File: src/rtl/core101_pkg.sv
// Shared core definitions: default datapath widths, ALU opcode constants and
// the issue-sequencer state encoding.
package core101_pkg;

  localparam int XLEN_DEF  = 32;
  localparam int RF_AW_DEF = 5;
  localparam int OPC_W_DEF = 4;

  localparam logic [3:0] ALU_ADD = 4'h0;
  localparam logic [3:0] ALU_SUB = 4'h1;
  localparam logic [3:0] ALU_AND = 4'h2;
  localparam logic [3:0] ALU_OR  = 4'h3;
  localparam logic [3:0] ALU_XOR = 4'h4;
  localparam logic [3:0] ALU_SLL = 4'h5;
  localparam logic [3:0] ALU_SRL = 4'h6;
  localparam logic [3:0] ALU_SRA = 4'h7;

  typedef enum logic [1:0] {
    IDLE = 2'd0,
    READ = 2'd1,
    EXEC = 2'd2,
    WB   = 2'd3
  } seq_state_e;

endpackage

File: src/rtl/alu_issue_seq_if.sv
// Decode-op handshake, ALU operand/result and writeback signals of the issue
// sequencer; slave is the sequencer side, master is the decode/ALU side.
interface alu_issue_seq_if
  import core101_pkg::*;
#(
  parameter int XLEN  = XLEN_DEF,
  parameter int RF_AW = RF_AW_DEF,
  parameter int OPC_W = OPC_W_DEF
);

  logic             op_valid;
  logic             op_ready;
  logic [OPC_W-1:0] op_opcode;
  logic [RF_AW-1:0] op_rs1;
  logic [RF_AW-1:0] op_rs2;
  logic [RF_AW-1:0] op_rd;
  logic [XLEN-1:0]  op_imm;
  logic             op_use_imm;

  logic [XLEN-1:0]  alu_operand_a;
  logic [XLEN-1:0]  alu_operand_b;
  logic [OPC_W-1:0] alu_opcode;
  logic [XLEN-1:0]  alu_result;

  logic             wb_valid;
  logic [RF_AW-1:0] wb_rd;
  logic [XLEN-1:0]  wb_data;

  modport slave (
    input  op_valid, op_opcode, op_rs1, op_rs2, op_rd, op_imm, op_use_imm,
    input  alu_result,
    output op_ready, alu_operand_a, alu_operand_b, alu_opcode,
    output wb_valid, wb_rd, wb_data
  );

  modport master (
    output op_valid, op_opcode, op_rs1, op_rs2, op_rd, op_imm, op_use_imm,
    output alu_result,
    input  op_ready, alu_operand_a, alu_operand_b, alu_opcode,
    input  wb_valid, wb_rd, wb_data
  );

endinterface

File: src/rtl/alu_issue_seq_reg_file.sv
// Register file: two combinational read ports, one synchronous write port,
// x0 hardwired to zero, every entry cleared by the asynchronous reset.
module reg_file
  import core101_pkg::*;
#(
  parameter int XLEN  = XLEN_DEF,
  parameter int RF_AW = RF_AW_DEF
) (
  input  logic             clk,
  input  logic             rst,
  input  logic [RF_AW-1:0] rd_addr_a,
  output logic [XLEN-1:0]  rd_dat_a,
  input  logic [RF_AW-1:0] rd_addr_b,
  output logic [XLEN-1:0]  rd_dat_b,
  input  logic             wr_vld,
  input  logic [RF_AW-1:0] wr_addr,
  input  logic [XLEN-1:0]  wr_dat
);

  localparam int DEPTH = 2 ** RF_AW;

  logic [XLEN-1:0] mem_q [DEPTH];
  logic [XLEN-1:0] mem_d [DEPTH];

  always_comb begin
    mem_d = mem_q;
    // Writes to x0 are dropped so that entry stays at its reset value.
    if (wr_vld && (wr_addr != '0)) begin
      mem_d[wr_addr] = wr_dat;
    end
  end

  always_ff @(posedge clk or posedge rst) begin
    if (rst) begin
      for (int i = 0; i < DEPTH; i++) begin
        mem_q[i] <= '0;
      end
    end else begin
      mem_q <= mem_d;
    end
  end

  assign rd_dat_a = (rd_addr_a == '0) ? '0 : mem_q[rd_addr_a];
  assign rd_dat_b = (rd_addr_b == '0) ? '0 : mem_q[rd_addr_b];

endmodule

File: src/rtl/alu_issue_seq.sv
// Issue/writeback sequencer between decode and ALU: IDLE -> READ -> EXEC -> WB.
// Optional ALU_ISSUE_PERF_CNT_EN adds perf_retired, a wrapping count of writebacks.
module alu_issue_seq
  import core101_pkg::*;
#(
  parameter int XLEN  = XLEN_DEF,
  parameter int RF_AW = RF_AW_DEF,
  parameter int OPC_W = OPC_W_DEF
) (
  input  logic          CLOCK_50,
  input  logic          RESET,
  alu_issue_seq_if.slave io
`ifdef ALU_ISSUE_PERF_CNT_EN
  ,
  output logic [31:0]   perf_retired
`endif
);

  seq_state_e       state_q, state_d;
  logic [OPC_W-1:0] opc_q, opc_d;
  logic [RF_AW-1:0] rs1_q, rs1_d;
  logic [RF_AW-1:0] rs2_q, rs2_d;
  logic [RF_AW-1:0] rd_q, rd_d;
  logic [XLEN-1:0]  imm_q, imm_d;
  logic             use_imm_q, use_imm_d;
  logic [XLEN-1:0]  alu_a_q, alu_a_d;
  logic [XLEN-1:0]  alu_b_q, alu_b_d;
  logic [OPC_W-1:0] alu_opc_q, alu_opc_d;
  logic             wb_vld_q, wb_vld_d;
  logic [RF_AW-1:0] wb_rd_q, wb_rd_d;
  logic [XLEN-1:0]  wb_dat_q, wb_dat_d;

  logic             op_rdy;
  logic             accept;
  logic             rf_wr_vld;
  logic [XLEN-1:0]  rf_dat_a;
  logic [XLEN-1:0]  rf_dat_b;

  assign op_rdy = (state_q == IDLE) || (state_q == WB);
  assign accept = io.op_valid && op_rdy;

  reg_file #(
    .XLEN  (XLEN),
    .RF_AW (RF_AW)
  ) u_reg_file (
    .clk       (CLOCK_50),
    .rst       (RESET),
    .rd_addr_a (rs1_q),
    .rd_dat_a  (rf_dat_a),
    .rd_addr_b (rs2_q),
    .rd_dat_b  (rf_dat_b),
    .wr_vld    (rf_wr_vld),
    .wr_addr   (rd_q),
    .wr_dat    (io.alu_result)
  );

  always_comb begin
    state_d   = state_q;
    opc_d     = opc_q;
    rs1_d     = rs1_q;
    rs2_d     = rs2_q;
    rd_d      = rd_q;
    imm_d     = imm_q;
    use_imm_d = use_imm_q;
    alu_a_d   = alu_a_q;
    alu_b_d   = alu_b_q;
    alu_opc_d = alu_opc_q;
    wb_vld_d  = 1'b0;
    wb_rd_d   = wb_rd_q;
    wb_dat_d  = wb_dat_q;
    rf_wr_vld = 1'b0;

    // ALU inputs only change at the READ->EXEC edge so the ALU sees stable
    // operands through EXEC and holds them in IDLE/WB.
    case (state_q)
      IDLE, WB: begin
        if (accept) begin
          opc_d     = io.op_opcode;
          rs1_d     = io.op_rs1;
          rs2_d     = io.op_rs2;
          rd_d      = io.op_rd;
          imm_d     = io.op_imm;
          use_imm_d = io.op_use_imm;
          state_d   = READ;
        end else begin
          state_d   = IDLE;
        end
      end
      READ: begin
        alu_a_d   = rf_dat_a;
        alu_b_d   = use_imm_q ? imm_q : rf_dat_b;
        alu_opc_d = opc_q;
        state_d   = EXEC;
      end
      EXEC: begin
        rf_wr_vld = 1'b1;
        wb_vld_d  = 1'b1;
        wb_rd_d   = rd_q;
        wb_dat_d  = io.alu_result;
        state_d   = WB;
      end
      default: state_d = IDLE;
    endcase
  end

  always_ff @(posedge CLOCK_50 or posedge RESET) begin
    if (RESET) begin
      state_q   <= IDLE;
      opc_q     <= '0;
      rs1_q     <= '0;
      rs2_q     <= '0;
      rd_q      <= '0;
      imm_q     <= '0;
      use_imm_q <= 1'b0;
      alu_a_q   <= '0;
      alu_b_q   <= '0;
      alu_opc_q <= '0;
      wb_vld_q  <= 1'b0;
      wb_rd_q   <= '0;
      wb_dat_q  <= '0;
    end else begin
      state_q   <= state_d;
      opc_q     <= opc_d;
      rs1_q     <= rs1_d;
      rs2_q     <= rs2_d;
      rd_q      <= rd_d;
      imm_q     <= imm_d;
      use_imm_q <= use_imm_d;
      alu_a_q   <= alu_a_d;
      alu_b_q   <= alu_b_d;
      alu_opc_q <= alu_opc_d;
      wb_vld_q  <= wb_vld_d;
      wb_rd_q   <= wb_rd_d;
      wb_dat_q  <= wb_dat_d;
    end
  end

  assign io.op_ready      = op_rdy;
  assign io.alu_operand_a = alu_a_q;
  assign io.alu_operand_b = alu_b_q;
  assign io.alu_opcode    = alu_opc_q;
  assign io.wb_valid      = wb_vld_q;
  assign io.wb_rd         = wb_rd_q;
  assign io.wb_data       = wb_dat_q;

`ifdef ALU_ISSUE_PERF_CNT_EN
  logic [31:0] perf_q, perf_d;

  // Counts on the same edge that raises wb_valid; wraps naturally.
  always_comb begin
    perf_d = perf_q;
    if (wb_vld_d) begin
      perf_d = perf_q + 32'd1;
    end
  end

  always_ff @(posedge CLOCK_50 or posedge RESET) begin
    if (RESET) begin
      perf_q <= '0;
    end else begin
      perf_q <= perf_d;
    end
  end

  assign perf_retired = perf_q;
`endif

endmodule

File: src/flat_wrapper.sv
// flat-port wrapper written by rule: the top's interface ports become plain ports
module alu_issue_seq_flat import core101_pkg::*;
#(
  parameter int XLEN  = XLEN_DEF,
  parameter int RF_AW = RF_AW_DEF,
  parameter int OPC_W = OPC_W_DEF
)
  (CLOCK_50, RESET, io_op_valid, io_op_opcode, io_op_rs1, io_op_rs2, io_op_rd, io_op_imm, io_op_use_imm, io_alu_result, io_op_ready, io_alu_operand_a, io_alu_operand_b, io_alu_opcode, io_wb_valid, io_wb_rd, io_wb_data);
  alu_issue_seq_if #(.XLEN(XLEN), .RF_AW(RF_AW), .OPC_W(OPC_W)) io_i ();
  input  logic CLOCK_50;
  input  logic RESET;
  input wire logic [$bits(io_i.op_valid)-1:0] io_op_valid;
  input wire logic [$bits(io_i.op_opcode)-1:0] io_op_opcode;
  input wire logic [$bits(io_i.op_rs1)-1:0] io_op_rs1;
  input wire logic [$bits(io_i.op_rs2)-1:0] io_op_rs2;
  input wire logic [$bits(io_i.op_rd)-1:0] io_op_rd;
  input wire logic [$bits(io_i.op_imm)-1:0] io_op_imm;
  input wire logic [$bits(io_i.op_use_imm)-1:0] io_op_use_imm;
  input wire logic [$bits(io_i.alu_result)-1:0] io_alu_result;
  output wire logic [$bits(io_i.op_ready)-1:0] io_op_ready;
  output wire logic [$bits(io_i.alu_operand_a)-1:0] io_alu_operand_a;
  output wire logic [$bits(io_i.alu_operand_b)-1:0] io_alu_operand_b;
  output wire logic [$bits(io_i.alu_opcode)-1:0] io_alu_opcode;
  output wire logic [$bits(io_i.wb_valid)-1:0] io_wb_valid;
  output wire logic [$bits(io_i.wb_rd)-1:0] io_wb_rd;
  output wire logic [$bits(io_i.wb_data)-1:0] io_wb_data;
  assign io_i.op_valid = io_op_valid;
  assign io_i.op_opcode = io_op_opcode;
  assign io_i.op_rs1 = io_op_rs1;
  assign io_i.op_rs2 = io_op_rs2;
  assign io_i.op_rd = io_op_rd;
  assign io_i.op_imm = io_op_imm;
  assign io_i.op_use_imm = io_op_use_imm;
  assign io_i.alu_result = io_alu_result;
  assign io_op_ready = io_i.op_ready;
  assign io_alu_operand_a = io_i.alu_operand_a;
  assign io_alu_operand_b = io_i.alu_operand_b;
  assign io_alu_opcode = io_i.alu_opcode;
  assign io_wb_valid = io_i.wb_valid;
  assign io_wb_rd = io_i.wb_rd;
  assign io_wb_data = io_i.wb_data;
  alu_issue_seq #(.XLEN(XLEN), .RF_AW(RF_AW), .OPC_W(OPC_W)) u_core (.CLOCK_50(CLOCK_50), .RESET(RESET), .io(io_i));
endmodule
File: config.mk
export PLATFORM = asap7
export DESIGN_NAME = alu_issue_seq_flat
export DESIGN_NICKNAME = d
export VERILOG_FILES = /design/src/rtl/core101_pkg.sv /design/src/rtl/alu_issue_seq_if.sv /design/src/rtl/alu_issue_seq_reg_file.sv /design/src/rtl/alu_issue_seq.sv /design/src/flat_wrapper.sv
export SDC_FILE = /design/constraint.sdc
export NUM_CORES = 2
export LEC_CHECK = 0
export BUFFER_PORTS_ARGS = -buffer_cell BUFx2_ASAP7_75t_R
export CAP_MARGIN = 5
export CORE_MARGIN = 1
export CORE_UTILIZATION = 55
export CORNER = TC
export CTS_CLUSTER_SIZE = 28
export DETAILED_ROUTE_END_ITERATION = 7
export PLACE_DENSITY = 0.74
export SLEW_MARGIN = 0
export SYNTH_ARGS = -nofsm -noshare
export SYNTH_HDL_FRONTEND = slang
export SYNTH_HIERARCHICAL = 1
export SYNTH_MINIMUM_KEEP_SIZE = 0
export SYNTH_SLANG_ARGS = --single-unit
File: constraint.sdc
# times in ps, capacitances in fF
create_clock -name CLOCK_50 -period 3790 [get_ports CLOCK_50]
set_clock_uncertainty 20 [all_clocks]
set_input_delay 379 -clock CLOCK_50 [delete_from_list [all_inputs] [get_ports CLOCK_50]]
set_output_delay 379 -clock CLOCK_50 [all_outputs]
set_load 10 [all_outputs]
==> flow_summary.html <==
<table>
<tr><th>Metric</th><th>Value</th></tr>
<tr><th colspan="2">Run status</th></tr>
<tr><td>Status</td><td>complete, but fails checks</td></tr>
<tr><td>Violations in the final reports</td><td>max-slew violations</td></tr>
<tr><th colspan="2">Floorplan</th></tr>
<tr><td>Core region area</td><td>1880 sq um</td></tr>
<tr><td>I/O pin cnt</td><td>194</td></tr>
<tr><td>Die Span X</td><td>45.5 um</td></tr>
<tr><td>Die ar.</td><td>2070 sq um</td></tr>
<tr><td>DIE HEIGHT</td><td>45.5 um</td></tr>
<tr><td>Effective utilization at floorplan</td><td>0.554</td></tr>
<tr><td>Floorplan row count</td><td>160</td></tr>
<tr><th colspan="2">Timing</th></tr>
<tr><td>Setup tns final</td><td>0 ps</td></tr>
<tr><td>Total setup violations reported at the end of the flow</td><td>0</td></tr>
<tr><td>Worst hold-check slack</td><td>50.3 ps</td></tr>
<tr><td>Final period utilization</td><td>0.210</td></tr>
<tr><td>Fmax</td><td>1260 MHz</td></tr>
<tr><td>Slew at the pin closest to its max-slew limit</td><td>528 ps</td></tr>
<tr><td>Max Transition Viols Final</td><td>200</td></tr>
<tr><td>Clock period minus worst slack</td><td>796 ps</td></tr>
<tr><td>Number of hold violations in the final report</td><td>0</td></tr>
<tr><td>RSZ-0062 raised after global routing</td><td>false</td></tr>
<tr><td>Rel. slew slack</td><td>-0.649</td></tr>
<tr><td>Final setup margin</td><td>2994 ps</td></tr>
<tr><th colspan="2">Placement</th></tr>
<tr><td>Final HPWL DP</td><td>18800 um</td></tr>
<tr><td>Dpl ws</td><td>3014 ps</td></tr>
<tr><td>Routability congestion estimate from global placement</td><td>0.614</td></tr>
<tr><td>Port Buffers</td><td>193</td></tr>
<tr><td>Post-Place Cells</td><td>8751</td></tr>
<tr><td>Area after DPL</td><td>1070 sq um</td></tr>
<tr><th colspan="2">Final layout</th></tr>
<tr><td>Post-layout util</td><td>0.590</td></tr>
<tr><td>Layout Cell Area excl Fill</td><td>1110 sq um</td></tr>
<tr><td>Leading cell types in the layout, fill and taps excluded</td><td>1461 x NAND2x1, 1337 x OA21x2, 1152 x DFFASRHQNx1, 1152 x TIEHIx1, 632 x OA211x2</td></tr>
<tr><td>Non-filler instance count after layout</td><td>8868</td></tr>
<tr><td>Fraction of layout cells with a size suffix above 1</td><td>0.332</td></tr>
<tr><td>Area growth from synthesis to layout</td><td>6.50%</td></tr>
<tr><td>Antenna diode instance count</td><td>0</td></tr>
<tr><td>Final net count</td><td>8510</td></tr>
<tr><td>Most frequent standard cell in the layout excluding fill and tap cells</td><td>NAND2x1</td></tr>
<tr><th colspan="2">Synth</th></tr>
<tr><td>Parity-gate share of the synthesized area counting xor and xnor cells</td><td>0.000154</td></tr>
<tr><td>Most used flip-flop cell after synthesis</td><td>DFFASRHQNx1</td></tr>
<tr><td>Cell area after synthesis</td><td>1040 sq um</td></tr>
<tr><td>Fraction of synthesized cell area taken by the top area cell type</td><td>0.420</td></tr>
<tr><td>Count of synthesis-stage warnings from yosys</td><td>34</td></tr>
<tr><td>Arithmetic-cell share of the synthesized area counting full adders, half adders and majority gates</td><td>0.000126</td></tr>
<tr><td>Combinational family with the most area after synthesis</td><td>compound AO/OA/AOI/OAI gates</td></tr>
<tr><td>Synthesized area per cell</td><td>0.136 sq um</td></tr>
<tr><td>Register area share after synthesis</td><td>0.420</td></tr>
<tr><td>Share of flip-flops with an asynchronous set or reset</td><td>1.00</td></tr>
<tr><td>Number of instances in the synthesized netlist</td><td>7664</td></tr>
<tr><td>Yosys cell types</td><td>35</td></tr>
<tr><td>Synthesized-area fraction occupied by ao, oa, aoi and oai cells</td><td>0.307</td></tr>
<tr><td>Number of flip-flops and latches in the synthesized netlist</td><td>1152</td></tr>
<tr><td>Area fraction in and, or, nand and nor cells after synthesis</td><td>0.188</td></tr>
<tr><td>Library cell occupying the most area in the post-synthesis netlist</td><td>DFFASRHQNx1</td></tr>
<tr><td>Cell types with the largest area share after synthesis</td><td>DFFASRHQNx1 42%, OA21x2 13%, NAND2x1 12%, OA211x2 7.1%, BUFx2 4.9%</td></tr>
<tr><th colspan="2">Global routing</th></tr>
<tr><td>Overflow after GRT</td><td>0</td></tr>
<tr><td>Vias in the first global route</td><td>67968</td></tr>
<tr><td>Overall fraction of global-route tracks in use</td><td>0.182</td></tr>
<tr><td>Global-route wire length before repair</td><td>45300 um</td></tr>
<tr><td>Pin count of the biggest net entering global routing</td><td>177</td></tr>
<tr><th colspan="2">Pwr</th></tr>
<tr><td>Leakage power of the design</td><td>725 nW</td></tr>
<tr><td>Overall power</td><td>2.56 mW</td></tr>
<tr><td>Power per cell area</td><td>2310 nW/um^2</td></tr>
<tr><td>Peak supply drop</td><td>2.11 mV</td></tr>
<tr><th colspan="2">Critical path</th></tr>
<tr><td>Required time of the worst setup path</td><td>3855 ps</td></tr>
<tr><td>CP Data Arrival Time</td><td>861 ps</td></tr>
<tr><td>Critical Path Sink Type</td><td>flip-flop</td></tr>
<tr><td>Type of the worst setup path</td><td>flip-flop to flip-flop</td></tr>
<tr><td>Largest fanout of any net on the critical path</td><td>122</td></tr>
<tr><td>Startpoint type of the worst setup path</td><td>flip-flop</td></tr>
<tr><th colspan="2">Route</th></tr>
<tr><td>Vias after detailed routing</td><td>82254</td></tr>
<tr><td>Number of detailed-route iterations in the first pass</td><td>7</td></tr>
<tr><td>Residual DRC</td><td>0</td></tr>
<tr><td>Via-to-Cell Ratio</td><td>9.28</td></tr>
<tr><td>Violation count after the first detailed-route iteration</td><td>2867</td></tr>
<tr><td>Routed Wire Length</td><td>32600 um</td></tr>
<tr><td>Drt wl/cell</td><td>3.67 um</td></tr>
<tr><td>Count of nets left with antenna violations after detail routing</td><td>0</td></tr>
<tr><th colspan="2">CTS</th></tr>
<tr><td>Clock tree from TritonCTS</td><td>built</td></tr>
<tr><td>Quantity of gates resized following cts</td><td>0</td></tr>
<tr><td>CTS buffer count</td><td>67</td></tr>
<tr><td>Post-CTS setup-driven buffer insertion count</td><td>0</td></tr>
<tr><td>Number of clock sinks</td><td>1152</td></tr>
<tr><td>Quantity of hold-fixing buffers added after cts</td><td>0</td></tr>
<tr><td>Clk Latency, worst-skew pair</td><td>101 ps</td></tr>
<tr><td>Maximum count of clock buffers along a single path</td><td>3</td></tr>
<tr><td>Clock tree root driver cell</td><td>BUFx16f</td></tr>
<tr><td>H-Tree Level Count</td><td>3</td></tr>
<tr><td>Clk pin slew, worst setup/hold paths</td><td>18 ps</td></tr>
<tr><th colspan="2">Run</th></tr>
<tr><td>Count of max-cap constraint violations</td><td>0</td></tr>
<tr><th colspan="2">Min path</th></tr>
<tr><td>Class of the tightest hold or removal check</td><td>flip-flop to flip-flop</td></tr>
</table>
-- state kept, by name, summed over array words and instances (netlist names) --
name / count
u_core/io.alu_opcode: 4
u_core/io.wb_valid: 1
u_core/state_q: 2
u_core/rd_q: 5
u_core/u_reg_file/mem_q: 992
u_core/imm_q: 32
u_core/io.alu_operand_b: 32
u_core/rs2_q: 5
u_core/opc_q: 4
u_core/use_imm_q: 1
u_core/io.alu_operand_a: 32
u_core/rs1_q: 5
u_core/io.wb_data: 32
u_core/io.wb_rd: 5
-- final timing paths --
check                                             startpoint                            to  slack (ps)  cells after the start
worst min-delay path            u_core/u_reg_file/mem_q[687]  u_core/u_reg_file/mem_q[687]          50                      2
max in group asynchronous                              RESET  u_core/u_reg_file/mem_q[112]        3093                      5
worst max register to register               u_core/rs2_q[0]    u_core/io.alu_operand_b[5]        2994                     12
min in group asynchronous                              RESET  u_core/u_reg_file/mem_q[659]         282                      2
worst max-delay path                         u_core/rs2_q[0]    u_core/io.alu_operand_b[5]        2994                     12
worst min register to register  u_core/u_reg_file/mem_q[687]  u_core/u_reg_file/mem_q[687]          50                      2
-- cell usage after synthesis, types with 25 or more instances --
library cell / instances
AND2x2: 262
AND3x1: 78
AO21x1: 526
AO221x1: 139
AO31x2: 25
AOI21x1: 61
AOI221x1: 58
BUFx2: 700
BUFx3: 61
DFFASRHQNx1: 1152
INVx1: 620
NAND2x1: 1461
NOR2x1: 50
OA211x2: 632
OA21x2: 1337
OA31x2: 26
OR3x1: 271
OR4x1: 68
-- metal layers --
layer  routed length (um)  GRT usage
M2                   9320      0.416
M3                  15300      0.361
M4                   6810     0.0847
M5                   1030     0.0357
M6                     79    0.00243
M7                      0  0.0000268
-- power by group --
part	switching [mW]	internal (mW)	total (mW)
Sequential	0.142	0.574	0.716
Clock	0.133	0.203	0.336
Combinational	0.785	0.719	1.50
Total	1.06	1.50	2.56
-- final cells by class --
| class | count | area [sq um] |
|---|---|---|
| Fill cell | 9607 | 769 |
| Multi-Input combinational cell | 5101 | 515 |
| Sequential cell | 1152 | 437 |
| Tie cell | 1152 | 50.4 |
| Clock buffer | 102 | 34.4 |
| Timing Repair Buffer | 323 | 28.7 |
| Inverter | 626 | 28.1 |
| Tap cell | 401 | 11.7 |
| Clock inverter | 11 | 1.20 |
-- critical path: stages (launching register included) --
cell and delay (ps):
DFFASRHQNx1 68, INVx4 37, BUFx3 94, BUFx3 82, BUFx6f 84, NAND2x1 19, OA211x2 47, OR3x1 31
AO221x1 35, OA31x2 37, AND2x2 28, OR4x1 40, OA21x2 19
-- kinds of logic (layout without fill, tap and decap cells) --
| logic type | after synthesis | in the layout |
|---|---|---|
| AOI/OAI and AO/OA | 2876 | 2876 |
| and+or+nand+nor | 2223 | 2223 |
| buffers and inverters | 1409 | 1062 |
| adders and majority gates | 1 | 1 |
| DFF | 1152 | 1152 |
| xor gates and xnor gates | 1 | 1 |
| other | 2 | 1152 |
Note: power is estimated with default switching activity, not from simulation.
